## config.mk

```make
export PLATFORM = ihp-sg13g2
export DESIGN_NAME = seq_div16_flat
export DESIGN_NICKNAME = d
export VERILOG_FILES = /design/src/rtl/seq_div16_if.sv /design/src/rtl/seq_div16.sv /design/src/flat_wrapper.sv
export SDC_FILE = /design/constraint.sdc
export NUM_CORES = 1
export LEC_CHECK = 0
export ABC_AREA = 1
export BUFFER_PORTS_ARGS = -buffer_cell sg13g2_buf_1
export CAP_MARGIN = 20
export CORE_MARGIN = 20
export CORE_UTILIZATION = 60
export CTS_CLUSTER_DIAMETER = 150
export DETAILED_ROUTE_END_ITERATION = 7
export GPL_ROUTABILITY_DRIVEN = 0
export PLACE_DENSITY = 0.9
export SLEW_MARGIN = 20
export SYNTH_ARGS = -nofsm -noshare
export SYNTH_HDL_FRONTEND = slang
export SYNTH_SLANG_ARGS = --single-unit
```

## constraint.sdc

```tcl
create_clock -name clk -period 3.8 [get_ports clk]
set_clock_uncertainty 0.2 [all_clocks]
set_input_delay 0.38 -clock clk [delete_from_list [all_inputs] [get_ports clk]]
set_output_delay 0.38 -clock clk [all_outputs]
set_load 0.01 [all_outputs]
```

## src/rtl/seq_div16_if.sv

```systemverilog
// Start/busy/done handshake and operand/result bus of the sequential divider.
interface seq_div16_if;
  logic        start;
  logic [15:0] a;
  logic [15:0] b;
  logic        busy;
  logic        done;
  logic [15:0] q;
  logic [15:0] r;
  logic        dz;

  modport master (output start, a, b, input busy, done, q, r, dz);
  modport slave  (input start, a, b, output busy, done, q, r, dz);
endinterface

```

## src/rtl/seq_div16.sv

```systemverilog
// 16-bit unsigned restoring divider, one shift-and-subtract step per clock.
// The trial subtraction reuses the 16-bit carry-lookahead adder.
module cla (
  input  logic [15:0] a_i,
  input  logic [15:0] b_i,
  input  logic        ci_i,
  output logic [15:0] sum_c_o,
  output logic        co_c_o
);
  localparam int unsigned WIDTH = 16;
  localparam int unsigned GRP   = 4;

  logic [WIDTH-1:0] g;
  logic [WIDTH-1:0] p;
  logic [WIDTH:0]   c;
  logic             gg;
  logic             gp;

  // Lookahead inside each 4-bit group, group carries chained between groups.
  always_comb begin
    g  = a_i & b_i;
    p  = a_i ^ b_i;
    c  = '0;
    gg = 1'b0;
    gp = 1'b1;
    c[0] = ci_i;
    for (int k = 0; k < int'(WIDTH / GRP); k++) begin
      gg = 1'b0;
      gp = 1'b1;
      for (int j = 0; j < int'(GRP); j++) begin
        gg = g[k*GRP+j] | (p[k*GRP+j] & gg);
        gp = gp & p[k*GRP+j];
        c[k*GRP+j+1] = gg | (gp & c[k*GRP]);
      end
    end
  end

  assign sum_c_o = p ^ c[WIDTH-1:0];
  assign co_c_o  = c[WIDTH];
endmodule

module seq_div16 (
  input logic        clk,
  input logic        rst_n,
  seq_div16_if.slave dif
);
  localparam int unsigned WIDTH = 16;
  localparam int unsigned CNT_W = 4;

  typedef enum logic [1:0] {IDLE, RUN, DONE} state_e;

  state_e             state_q, state_d;
  logic [WIDTH-1:0]   dvd_q, dvd_d;
  logic [WIDTH-1:0]   div_q, div_d;
  logic [WIDTH-1:0]   rem_q, rem_d;
  logic [CNT_W-1:0]   cnt_q, cnt_d;
  logic [WIDTH-1:0]   q_q, q_d;
  logic [WIDTH-1:0]   r_q, r_d;
  logic               dz_q, dz_d;
  logic               busy_q, busy_d;
  logic               done_q, done_d;

  logic [WIDTH:0]     trial_c;
  logic [WIDTH-1:0]   diff_c;
  logic               co_c;
  logic               no_borrow_c;
  logic [WIDTH-1:0]   step_dvd_c;
  logic [WIDTH-1:0]   step_rem_c;

  // Trial step: t = {rem, dividend msb}; t - divisor via a + ~b + 1.
  assign trial_c = {rem_q, dvd_q[WIDTH-1]};

  cla u_cla (
    .a_i     (trial_c[WIDTH-1:0]),
    .b_i     (~div_q),
    .ci_i    (1'b1),
    .sum_c_o (diff_c),
    .co_c_o  (co_c)
  );

  assign no_borrow_c = co_c | trial_c[WIDTH];
  assign step_dvd_c  = {dvd_q[WIDTH-2:0], no_borrow_c};
  assign step_rem_c  = no_borrow_c ? diff_c : trial_c[WIDTH-1:0];

  always_ff @(posedge clk) begin
    if (!rst_n) begin
      state_q <= IDLE;
      dvd_q   <= '0;
      div_q   <= '0;
      rem_q   <= '0;
      cnt_q   <= '0;
      q_q     <= '0;
      r_q     <= '0;
      dz_q    <= 1'b0;
      busy_q  <= 1'b0;
      done_q  <= 1'b0;
    end else begin
      state_q <= state_d;
      dvd_q   <= dvd_d;
      div_q   <= div_d;
      rem_q   <= rem_d;
      cnt_q   <= cnt_d;
      q_q     <= q_d;
      r_q     <= r_d;
      dz_q    <= dz_d;
      busy_q  <= busy_d;
      done_q  <= done_d;
    end
  end

  always_comb begin
    state_d = state_q;
    dvd_d   = dvd_q;
    div_d   = div_q;
    rem_d   = rem_q;
    cnt_d   = cnt_q;
    q_d     = q_q;
    r_d     = r_q;
    dz_d    = dz_q;
    unique case (state_q)
      IDLE: begin
        if (dif.start) begin
          if (dif.b == '0) begin
            q_d     = '1;
            r_d     = dif.a;
            dz_d    = 1'b1;
            state_d = DONE;
          end else begin
            dvd_d   = dif.a;
            div_d   = dif.b;
            rem_d   = '0;
            cnt_d   = '0;
            dz_d    = 1'b0;
            state_d = RUN;
          end
        end
      end
      RUN: begin
        dvd_d = step_dvd_c;
        rem_d = step_rem_c;
        cnt_d = cnt_q + CNT_W'(1);
        // Results are published on the final step so they appear with done.
        if (cnt_q == CNT_W'(WIDTH - 1)) begin
          q_d     = step_dvd_c;
          r_d     = step_rem_c;
          state_d = DONE;
        end
      end
      DONE: state_d = IDLE;
      default: state_d = IDLE;
    endcase
    busy_d = (state_d != IDLE);
    done_d = (state_d == DONE);
  end

  assign dif.busy = busy_q;
  assign dif.done = done_q;
  assign dif.q    = q_q;
  assign dif.r    = r_q;
  assign dif.dz   = dz_q;
endmodule

```

## src/flat_wrapper.sv

```systemverilog
// flat-port wrapper written by rule: the top's interface ports become plain ports
module seq_div16_flat 
  (clk, rst_n, dif_start, dif_a, dif_b, dif_busy, dif_done, dif_q, dif_r, dif_dz);
  seq_div16_if dif_i ();
  input logic clk;
  input logic rst_n;
  input wire logic [$bits(dif_i.start)-1:0] dif_start;
  input wire logic [$bits(dif_i.a)-1:0] dif_a;
  input wire logic [$bits(dif_i.b)-1:0] dif_b;
  output wire logic [$bits(dif_i.busy)-1:0] dif_busy;
  output wire logic [$bits(dif_i.done)-1:0] dif_done;
  output wire logic [$bits(dif_i.q)-1:0] dif_q;
  output wire logic [$bits(dif_i.r)-1:0] dif_r;
  output wire logic [$bits(dif_i.dz)-1:0] dif_dz;
  assign dif_i.start = dif_start;
  assign dif_i.a = dif_a;
  assign dif_i.b = dif_b;
  assign dif_busy = dif_i.busy;
  assign dif_done = dif_i.done;
  assign dif_q = dif_i.q;
  assign dif_r = dif_i.r;
  assign dif_dz = dif_i.dz;
  seq_div16 u_core (.clk(clk), .rst_n(rst_n), .dif(dif_i));
endmodule
```

==> impl_metrics.env, run 1 <==
export IMPL_outcome="finished with violations"
export IMPL_violations="max-fanout violations"
export IMPL_core_area_mm2=0.01344
export IMPL_r2r_start="u_core.dvd_q[15]"
export IMPL_dieWidth_um=158.8
export IMPL_design_area_mm2=0.01008
export IMPL_n_antenna_cell=0
export IMPL_numClockSinks=88
export IMPL_cp_data_arrival_time_ns=2.80
export IMPL_drv_cap=0
export IMPL_syn2layout_area_growth_pct=18.93
export IMPL_dr_pass1_iters=4
export IMPL_grt_max_degree=17
export IMPL_fmaxAchievable_mhz=357.2
export IMPL_fanout_violations=1
export IMPL_slew_limit_headroom=0.8439
export IMPL_cts_buffers=17
export IMPL_cts_resized_gates=0
export IMPL_hpwl_mm=13.11
export IMPL_finalSetupViolations=0
export IMPL_grt_pass1_wl_mm=26.78
export IMPL_hold_path_class="input pin to flip-flop"
export IMPL_placedCellCount=750
export IMPL_clockBufferDepth=2
export IMPL_htreeDepth=4
export IMPL_synth_seq_area_share=0.5088
export IMPL_viasPerCell=5.506
export IMPL_drt_iter0_markers=245
export IMPL_cp_end_kind="flip-flop"
export IMPL_syn_area_mm2=0.008473
export IMPL_ir_worst_vdd_mv=2.608
export IMPL_cp_max_fo=8
export IMPL_worstMarginPinSlew_ns=0.3915
export IMPL_drc=0
export IMPL_critPathMaxStageDelay_ns=0.24
export IMPL_worstRegToRegCells=26
export IMPL_grt_usage=0.09012
export IMPL_hold_path_startpoint="dif_b[15]"
export IMPL_hold_viol=0
export IMPL_fin_cells=775
export IMPL_ant_nets=0
export IMPL_dieArea_mm2=0.02523
export IMPL_finalMaxSlewViolations=0
export IMPL_rows=30
export IMPL_yosysUniqueCellTypes=29
export IMPL_cp_endpoint="u_core.dif.r[3]"
export IMPL_wirelength_mm=16.44
export IMPL_worstReg2RegEnd="u_core.dif.r[3]"
export IMPL_grt_overflow=0
export IMPL_post_cts_setup_buffers=0
export IMPL_yosys_register_bits=88
export IMPL_nNetsFinal=804
export IMPL_die_y_um=158.8
export IMPL_grt_antenna_before_repair=0
export IMPL_synth_warning_count=1
export IMPL_cts_tree="done"
export IMPL_synthCells=583
export IMPL_dpl_cell_area_mm2=0.009642
export IMPL_vias=4267
export IMPL_power_leakage_nw=260.5
export IMPL_worstSetupStartpointType="flip-flop"
export IMPL_root_buffer="buf_4"
export IMPL_powerDensity_mw_per_mm2=212.2
export IMPL_start_util=0.6302
export IMPL_clkTransAtPathRegs_ns=0.04
export IMPL_rsz0062_at_grt="false"
export IMPL_wl_per_cell_um=21.22
export IMPL_crit_top_cell="nand3_1"
export IMPL_holdBufCountCts=0
export IMPL_crit_start="u_core.dvd_q[15]"
export IMPL_post_route_period_util=0.7366
export IMPL_num_tap_cells=0
export IMPL_io_buffers=69
export IMPL_insertion_delay_ns=0.33
export IMPL_grt_pass1_vias=4368
export IMPL_post_route_min_period_ns=2.799
export IMPL_drive_above_1_share=0.05419
export IMPL_rrSetupSlack_ns=1.00
export IMPL_critical_path_class="flip-flop to flip-flop"
export IMPL_tns_ns=0
export IMPL_synth_area_per_cell_um2=14.53
export IMPL_slowest_stage="buf_1"
export IMPL_required_ns=3.81
export IMPL_ios=70
==> cell usage after synthesis (all sizes together) <==
master,number,area (um^2)
tiehi,1,7.258
nor2b,4,43.55
nand2b,5,45.36
o21ai,112,1016
nor2,86,635.0
nor4,4,43.55
a21oi,45,413.7
nand3,15,136.1
dfrbpq,88,4311
nand3b,1,12.70
xnor2,9,130.6
nand4,2,21.77
and2,1,9.072
buf,33,283.0
a221oi,1,14.52
nand2,94,740.3
a22oi,2,21.70
xor2,9,130.6
nor3,17,154.2
inv,54,303.0
==> per-layer routing <==
metal | vias to the layer above | wire length (um) | GRT usage | part of all wire
Metal2 | 1860 | 8683 | 0.2351 | 0.53
Metal4 | 5 | 875 | 0.005180 | 0.053
Metal5 | - | 50 | 0 | 0.0030
Metal1 | 2272 | - | - | -
Metal3 | 130 | 6834 | 0.1331 | 0.42
==> cell type report <==
| class | instances | area (um^2) |
|---|---|---|
| clock buffers | 17 | 391.9 |
| clock inverters | 8 | 43.55 |
| fillers | 617 | 3368 |
| inverters | 54 | 303.0 |
| multi-input cells | 407 | 3569 |
| flip-flops and latches | 88 | 4311 |
| tie cells | 88 | 638.7 |
| repair buffers | 113 | 820.1 |
==> where the power goes <==
part	internal, mW	switching (mW)
combinational	0.0862	0.162
sequential	1.31	0.0229
clock	0.323	0.234
total	1.72	0.420
==> worst min-delay path by stage <==
stage / slack, ns / end / depth (start not counted)
floorplan: 0.08 / u_core.div_q[11] / 2
global placement: 0.09 / u_core.div_q[13] / 2
detailed placement: 0.09 / u_core.div_q[9] / 2
CTS: 0.05 / u_core.div_q[15] / 3
global route: 0.03 / u_core.div_q[10] / 3
finish: 0.06 / u_core.div_q[15] / 3
==> flip-flops by register name, summed over array words and instances (netlist names), 4 cells and up <==
name          cells
u_core.dif.r     16
u_core.div_q     16
u_core.dvd_q     16
u_core.cnt_q      4
u_core.rem_q     16
u_core.dif.q     16
==> stage by stage <==
step	setup WS (ns)	hold slack [ns]	total power, mW	utilization
2_1_floorplan	1.612	0.07667	1.528	-
3_3_place_gp	1.224	0.08972	1.575	0.7171
3_5_place_dp	1.088	0.09038	1.586	0.7171
4_1_cts	1.028	0.04535	2.143	0.7495
5_1_grt	0.6697	0.03463	2.214	0.7495
6_report	1.001	0.06044	2.138	0.7495
==> cell usage in the layout, fill, tap and decap left out, drive strengths merged <==
cell | netlist | final
a21oi | 45 | 45
a221oi | 1 | 1
a22oi | 2 | 2
and2 | 1 | 1
buf | 33 | 130
dfrbpq | 88 | 88
inv | 54 | 62
nand2 | 94 | 94
nand2b | 5 | 5
nand3 | 15 | 15
nand3b | 1 | 1
nand4 | 2 | 2
nor2 | 86 | 86
nor2b | 4 | 4
nor3 | 17 | 17
nor4 | 4 | 4
o21ai | 112 | 112
tiehi | 1 | 88
xnor2 | 9 | 9
xor2 | 9 | 9
==> worst max-delay path, delay by kind of cell (launching register included) <==
family / cells / cell delay, ns
and+or+nand+nor: 22 / 1.84
DFF: 1 / 0.20
buffers and inverters: 2 / 0.29
AOI/OAI and AO/OA: 2 / 0.19
==> logic make-up after synthesis <==
| group | after synthesis | synth area share |
|---|---|---|
| AND/OR/NAND/NOR | 229 | 0.2173 |
| AO/OA/AOI/OAI | 160 | 0.1730 |
| flip-flops | 88 | 0.5088 |
| buffers and inverters | 87 | 0.06917 |
| XOR/XNOR | 18 | 0.03084 |
| other | 1 | 0.0008565 |
Note: power is estimated with default switching activity, not from simulation.
==> run 2: changes to the inputs <==
CORE_UTILIZATION = 52   (was 60)
PLACE_DENSITY = 0.83   (was 0.9)
clock period = 2.5 ns   (was 3.8 ns; I/O delays follow)
==> run 2 against run 1 <==
The flow finishes with violations (max-fanout violations, negative setup slack); clock power is 54% higher; non-clock buffer count rose by 122; hold slack worse by 0.043 ns; global-route usage rose by 0.96 points; via count rose by 20%; setup slack got worse by 1.4 ns; final cell count grew 16%; cell area grew 12%; sequential power grew 53%; sequential share of layout area fell by 4.5 points; die area rose by 11%; combinational power rose by 140%; highest routed layer unchanged.
==> impl_metrics.env, run 2 (synthesis gave the netlist of run 1 again) <==
export IMPL_hold_path_startpoint="dif_a[4]"
export IMPL_clkTransAtPathRegs_ns=0.04
export IMPL_hold_path_end="u_core.dif.r[4]"
export IMPL_insertion_delay_ns=0.34
export IMPL_worstSetupStartpointType="flip-flop"
export IMPL_clockBufferDepth=2
export IMPL_rsz0062_at_grt="true"
export IMPL_crit_start="u_core.div_q[1]"
export IMPL_ir_worst_vdd_mv=4.160
export IMPL_fillers=725
export IMPL_n_antenna_cell=0
export IMPL_final_common_cell="buf_1"
export IMPL_violations="max-fanout violations, negative setup slack"
export IMPL_finalSetupViolations=34
export IMPL_worstRegToRegCells=27
export IMPL_vias=5123
export IMPL_grt_pass1_vias=4877
export IMPL_finalMaxSlewViolations=0
export IMPL_wl_per_cell_um=23.44
export IMPL_rows=33
export IMPL_required_ns=2.50
export IMPL_outcome="finished with violations"
export IMPL_setup_slack_ns=-0.4366
export IMPL_post_route_period_util=1.175
export IMPL_hold_viol=0
export IMPL_fin_cells=897
export IMPL_placedCellCount=760
export IMPL_post_route_min_period_ns=2.937
export IMPL_wl_metal4_mm=2.338
export IMPL_viasPerCell=5.711
export IMPL_htreeDepth=4
export IMPL_hold_path_class="input pin to flip-flop"
export IMPL_slew_limit_headroom=0.8573
export IMPL_fmaxAchievable_mhz=340.5
export IMPL_worstReg2RegEnd="u_core.rem_q[13]"
export IMPL_whs_path_depth=5
export IMPL_r2r_start="u_core.div_q[1]"
export IMPL_drt_iter0_markers=409
export IMPL_numClockSinks=88
export IMPL_powerDensity_mw_per_mm2=308.5
export IMPL_highest_layer="Metal5"
export IMPL_io_buffers=69
export IMPL_grt_overflow=0
export IMPL_drv_cap=0
export IMPL_metal2_length_mm=10.43
export IMPL_nNetsFinal=926
export IMPL_ant_nets=0
export IMPL_grt_usage=0.09973
export IMPL_root_buffer="buf_4"
export IMPL_dr_pass1_iters=5
export IMPL_ios=70
export IMPL_wirelength_mm=21.03
export IMPL_hold_ws_ns=0.01703
export IMPL_num_tap_cells=0
export IMPL_dr_wl_metal3_mm=8.212
export IMPL_power_leakage_nw=358.2
export IMPL_worstMarginPinSlew_ns=0.3578
export IMPL_hpwl_mm=13.81
export IMPL_core_area_mm2=0.01587
export IMPL_fanout_violations=1
export IMPL_cts_buffers=17
export IMPL_rrSetupSlack_ns=-0.44
export IMPL_start_util=0.5340
export IMPL_grt_max_degree=17
export IMPL_cts_tree="done"
export IMPL_drc=0
export IMPL_cp_max_fo=5
export IMPL_pre_cts_ws_ns=-0.2100
export IMPL_syn2layout_area_growth_pct=32.91
export IMPL_layout_common_cells="buf_1 (203), o21ai_1 (112), tiehi (88)"
export IMPL_cp_data_arrival_time_ns=2.94
export IMPL_grt_pass1_wl_mm=31.88
export IMPL_cp_end_kind="flip-flop"
export IMPL_dieWidth_um=167.7
export IMPL_dieArea_mm2=0.02811
export IMPL_critical_path_class="flip-flop to flip-flop"
export IMPL_grt_antenna_before_repair=0
export IMPL_die_y_um=167.7
export IMPL_drive_above_1_share=0.08250
==> run 2: power breakdown <==
group,total (mW),internal [mW],switching (mW)
Clock,0.862,0.493,0.369
Combinational,0.586,0.242,0.344
Sequential,2.03,1.99,0.0366
==> run 2: per-layer routing <==
metal | GRT usage | up-vias
Metal1 | - | 2503
Metal2 | 0.2622 | 2286
Metal3 | 0.1336 | 326
Metal4 | 0.02166 | 8
Metal5 | 0 | -
==> run 2: critical path: stages, from the launching register on <==
cell and delay [ns]:
dfrbpq_1 0.23, nand2_2 0.11, a21oi_2 0.14, nor2b_2 0.06
nor2b_2 0.07, nand2_2 0.05, nand3_1 0.06, buf_1 0.08
nand3_1 0.10, buf_1 0.10, nand3_1 0.05, nand3_1 0.11
nand3_1 0.08, nand3_1 0.10, nand3_1 0.06, nand3_1 0.12
nand3_1 0.07, nand3_1 0.11, nand3_1 0.10, nand2_2 0.08
nand2_2 0.04, nand2_2 0.07, nor2_2 0.13, buf_2 0.14
nand2_2 0.05, o21ai_1 0.08, nor2_1 0.09, nor2_1 0.11
==> run 2: through the flow <==
step	instance area, um^2	TNS (ns)	utilization	power (mW)
after floorplan	9105	0	-	2.323
after global placement	9727	0	0.6130	2.408
after detailed placement	9727	-3.724	0.6130	2.428
after CTS	11130	0	0.7013	3.402
after global routing	11260	-19.10	0.7098	3.599
final	11260	-10.94	0.7098	3.474
==> run 2: area by class of cell <==
cell class / instances / area [um^2] / area share
Clock inverter: 8 / 43.55 / 0.003867
Multi-Input combinational cell: 407 / 3632 / 0.3225
Clock buffer: 17 / 391.9 / 0.03480
Timing Repair Buffer: 235 / 1936 / 0.1719
Sequential cell: 88 / 4316 / 0.3833
Inverter: 54 / 303.0 / 0.02691
Tie cell: 88 / 638.7 / 0.05671
==> run 2: repair_timing <==
| item | 4_1_cts | 5_1_grt |
|---|---|---|
| setup endpoints to repair | 28 | 34 |
| setup buffers | 86 | 25 |
| endpoints found under the hold margin | 21 | 0 |
| gates resized for setup | 10 | 19 |
| hold buffers | 19 | 0 |
| pin swaps | 11 | 27 |
==> run 2: worst max-delay path by stage <==
| stage | endpoint | slack [ns] | cells after the start |
|---|---|---|---|
| 3_3_place_gp | u_core.dif.r[11] | 0.01 | 25 |
| 5_1_grt | u_core.rem_q[13] | -0.65 | 27 |
| 3_5_place_dp | u_core.dif.r[11] | -0.21 | 25 |
| 4_1_cts | u_core.dif.r[14] | 0.007 | 26 |
| 2_1_floorplan | u_core.dif.r[8] | 0.31 | 23 |
| 6_report | u_core.rem_q[13] | -0.44 | 27 |
==> run 3: changes to the inputs <==
CORE_UTILIZATION = 35   (was 52)
PLACE_DENSITY = 0.59   (was 0.83)
clock period = 3.1 ns   (was 2.5 ns; I/O delays follow)
==> run 3 against run 2 <==
The flow finishes with violations (max-fanout violations); first-iteration DRC count decreased by 58%; non-clock buffer count decreased by 121; clock-buffer cell count unchanged; combinational power decreased by 48%; final cell count decreased by 13%; fmax increased by 11%.
==> impl_metrics.env, run 3 (synthesis gave the netlist of run 1 again) <==
export IMPL_grt_overflow=0
export IMPL_layout_common_cells="o21ai_1 (112), buf_1 (112), dfrbpq_1 (88), tiehi (88), nor2_1 (83)"
export IMPL_fanout_violations=1
export IMPL_ant_nets=0
export IMPL_post_route_min_period_ns=2.637
export IMPL_hold_ws_ns=0.02832
export IMPL_hold_path_startpoint="dif_start"
export IMPL_crit_start="u_core.rem_q[0]"
export IMPL_fin_util=0.4456
export IMPL_dieArea_mm2=0.03826
export IMPL_numClockSinks=88
export IMPL_cp_max_fo=8
export IMPL_ir_worst_vdd_mv=12.26
export IMPL_start_util=0.3615
export IMPL_dieWidth_um=195.6
export IMPL_post_route_period_util=0.8506
export IMPL_wirelength_mm=16.65
export IMPL_dr_pass1_iters=4
export IMPL_grt_pass1_vias=4292
export IMPL_hpwl_mm=13.70
export IMPL_htreeDepth=4
export IMPL_grt_usage=0.05982
export IMPL_power_leakage_nw=849.8
export IMPL_syn2layout_area_growth_pct=23.28
export IMPL_hold_path_class="input pin to flip-flop"
export IMPL_cts_resized_gates=0
export IMPL_critical_path_class="flip-flop to flip-flop"
export IMPL_wl_per_cell_um=21.46
export IMPL_slew_limit_headroom=0.8519
export IMPL_cp_end_kind="flip-flop"
export IMPL_cts_buffers=17
export IMPL_slowest_stage="dfrbpq_1"
export IMPL_n_antenna_cell=0
export IMPL_holdBufCountCts=0
export IMPL_clkTransAtPathRegs_ns=0.03
export IMPL_tns_ns=0
export IMPL_grt_max_degree=17
export IMPL_rows=40
export IMPL_vias=4057
export IMPL_drt_iter0_markers=173
export IMPL_fmaxAchievable_mhz=379.2
export IMPL_violations="max-fanout violations"
export IMPL_finalSetupViolations=0
export IMPL_outcome="finished with violations"
export IMPL_cp_endpoint="u_core.rem_q[4]"
export IMPL_r2r_start="u_core.rem_q[0]"
export IMPL_worstSetupStartpointType="flip-flop"
export IMPL_drv_cap=0
export IMPL_crit_top_cell="nand3_1"
export IMPL_cp_data_arrival_time_ns=2.61
export IMPL_worstMarginPinSlew_ns=0.3713
export IMPL_drive_above_1_share=0.05670
export IMPL_gr_max_usage_layer="Metal2"
export IMPL_required_ns=3.08
export IMPL_grt_pass1_wl_mm=26.22
export IMPL_worstReg2RegEnd="u_core.rem_q[4]"
export IMPL_hold_viol=0
export IMPL_cts_tree="done"
export IMPL_insertion_delay_ns=0.29
export IMPL_rsz0062_at_grt="false"
export IMPL_rrSetupSlack_ns=0.46
export IMPL_core_area_mm2=0.02344
export IMPL_metal2_usage=0.1328
export IMPL_ios=70
export IMPL_grt_util_metal3=0.1082
export IMPL_finalMaxSlewViolations=0
export IMPL_powerDensity_mw_per_mm2=294.5
export IMPL_grt_antenna_before_repair=0
export IMPL_root_buffer="buf_8"
export IMPL_clockBufferDepth=2
export IMPL_p_total_mw=3.076
export IMPL_worstRegToRegCells=26
export IMPL_num_tap_cells=0
export IMPL_post_cts_setup_buffers=0
export IMPL_drc=0
export IMPL_gr_usage_metal4=0.0003468
export IMPL_nNetsFinal=805
export IMPL_io_buffers=69
export IMPL_critPathMaxStageDelay_ns=0.21
export IMPL_viasPerCell=5.228
export IMPL_die_y_um=195.6
-- run 3: critical path: cells and delay by family, from the launching register on --
kind	cells	cell delay (ns)
simple gates	22	1.68
flops	1	0.21
buf+inv	2	0.24
compound gates	2	0.19
-- run 3: how the worst min path moves through the flow --
stage | to | slack, ns | cells past startpoint
finish | u_core.dif.busy | 0.03 | 3
detailed placement | u_core.div_q[14] | 0.1 | 2
global route | u_core.div_q[7] | 0.02 | 3
global placement | u_core.div_q[9] | 0.09 | 2
floorplan | u_core.div_q[11] | 0.08 | 2
CTS | u_core.dif.busy | 0.02 | 3
-- run 3: layout make-up --
class | instances | area, um^2
fillers | 1478 | 13000
flip-flops and latches | 88 | 4311
multi-input cells | 407 | 3569
repair buffers | 114 | 831.0
clock buffers | 17 | 749.3
tie cells | 88 | 638.7
inverters | 54 | 303.0
clock inverters | 8 | 43.55
-- run 3: per-stage QoR --
stage | instances | cell area [um^2] | setup slack (ns)
4_1_cts | 776 | 10450 | 0.4386
3_3_place_gp | 751 | 9653 | 0.5362
3_5_place_dp | 751 | 9653 | 0.4457
6_report | 776 | 10450 | 0.4631
5_1_grt | 776 | 10450 | 0.1112
2_1_floorplan | 670 | 9105 | 0.9120
-- run 3: where the power goes --
part           internal, mW  switching (mW)
clock                 0.779           0.358
combinational         0.107           0.197
sequential             1.61          0.0272
total                  2.49           0.582
-- run 3: layer usage --
layer	wire, um	share of wire
Metal2	8167	0.49
Metal3	8332	0.50
Metal4	150	0.0090
Metal5	0	0
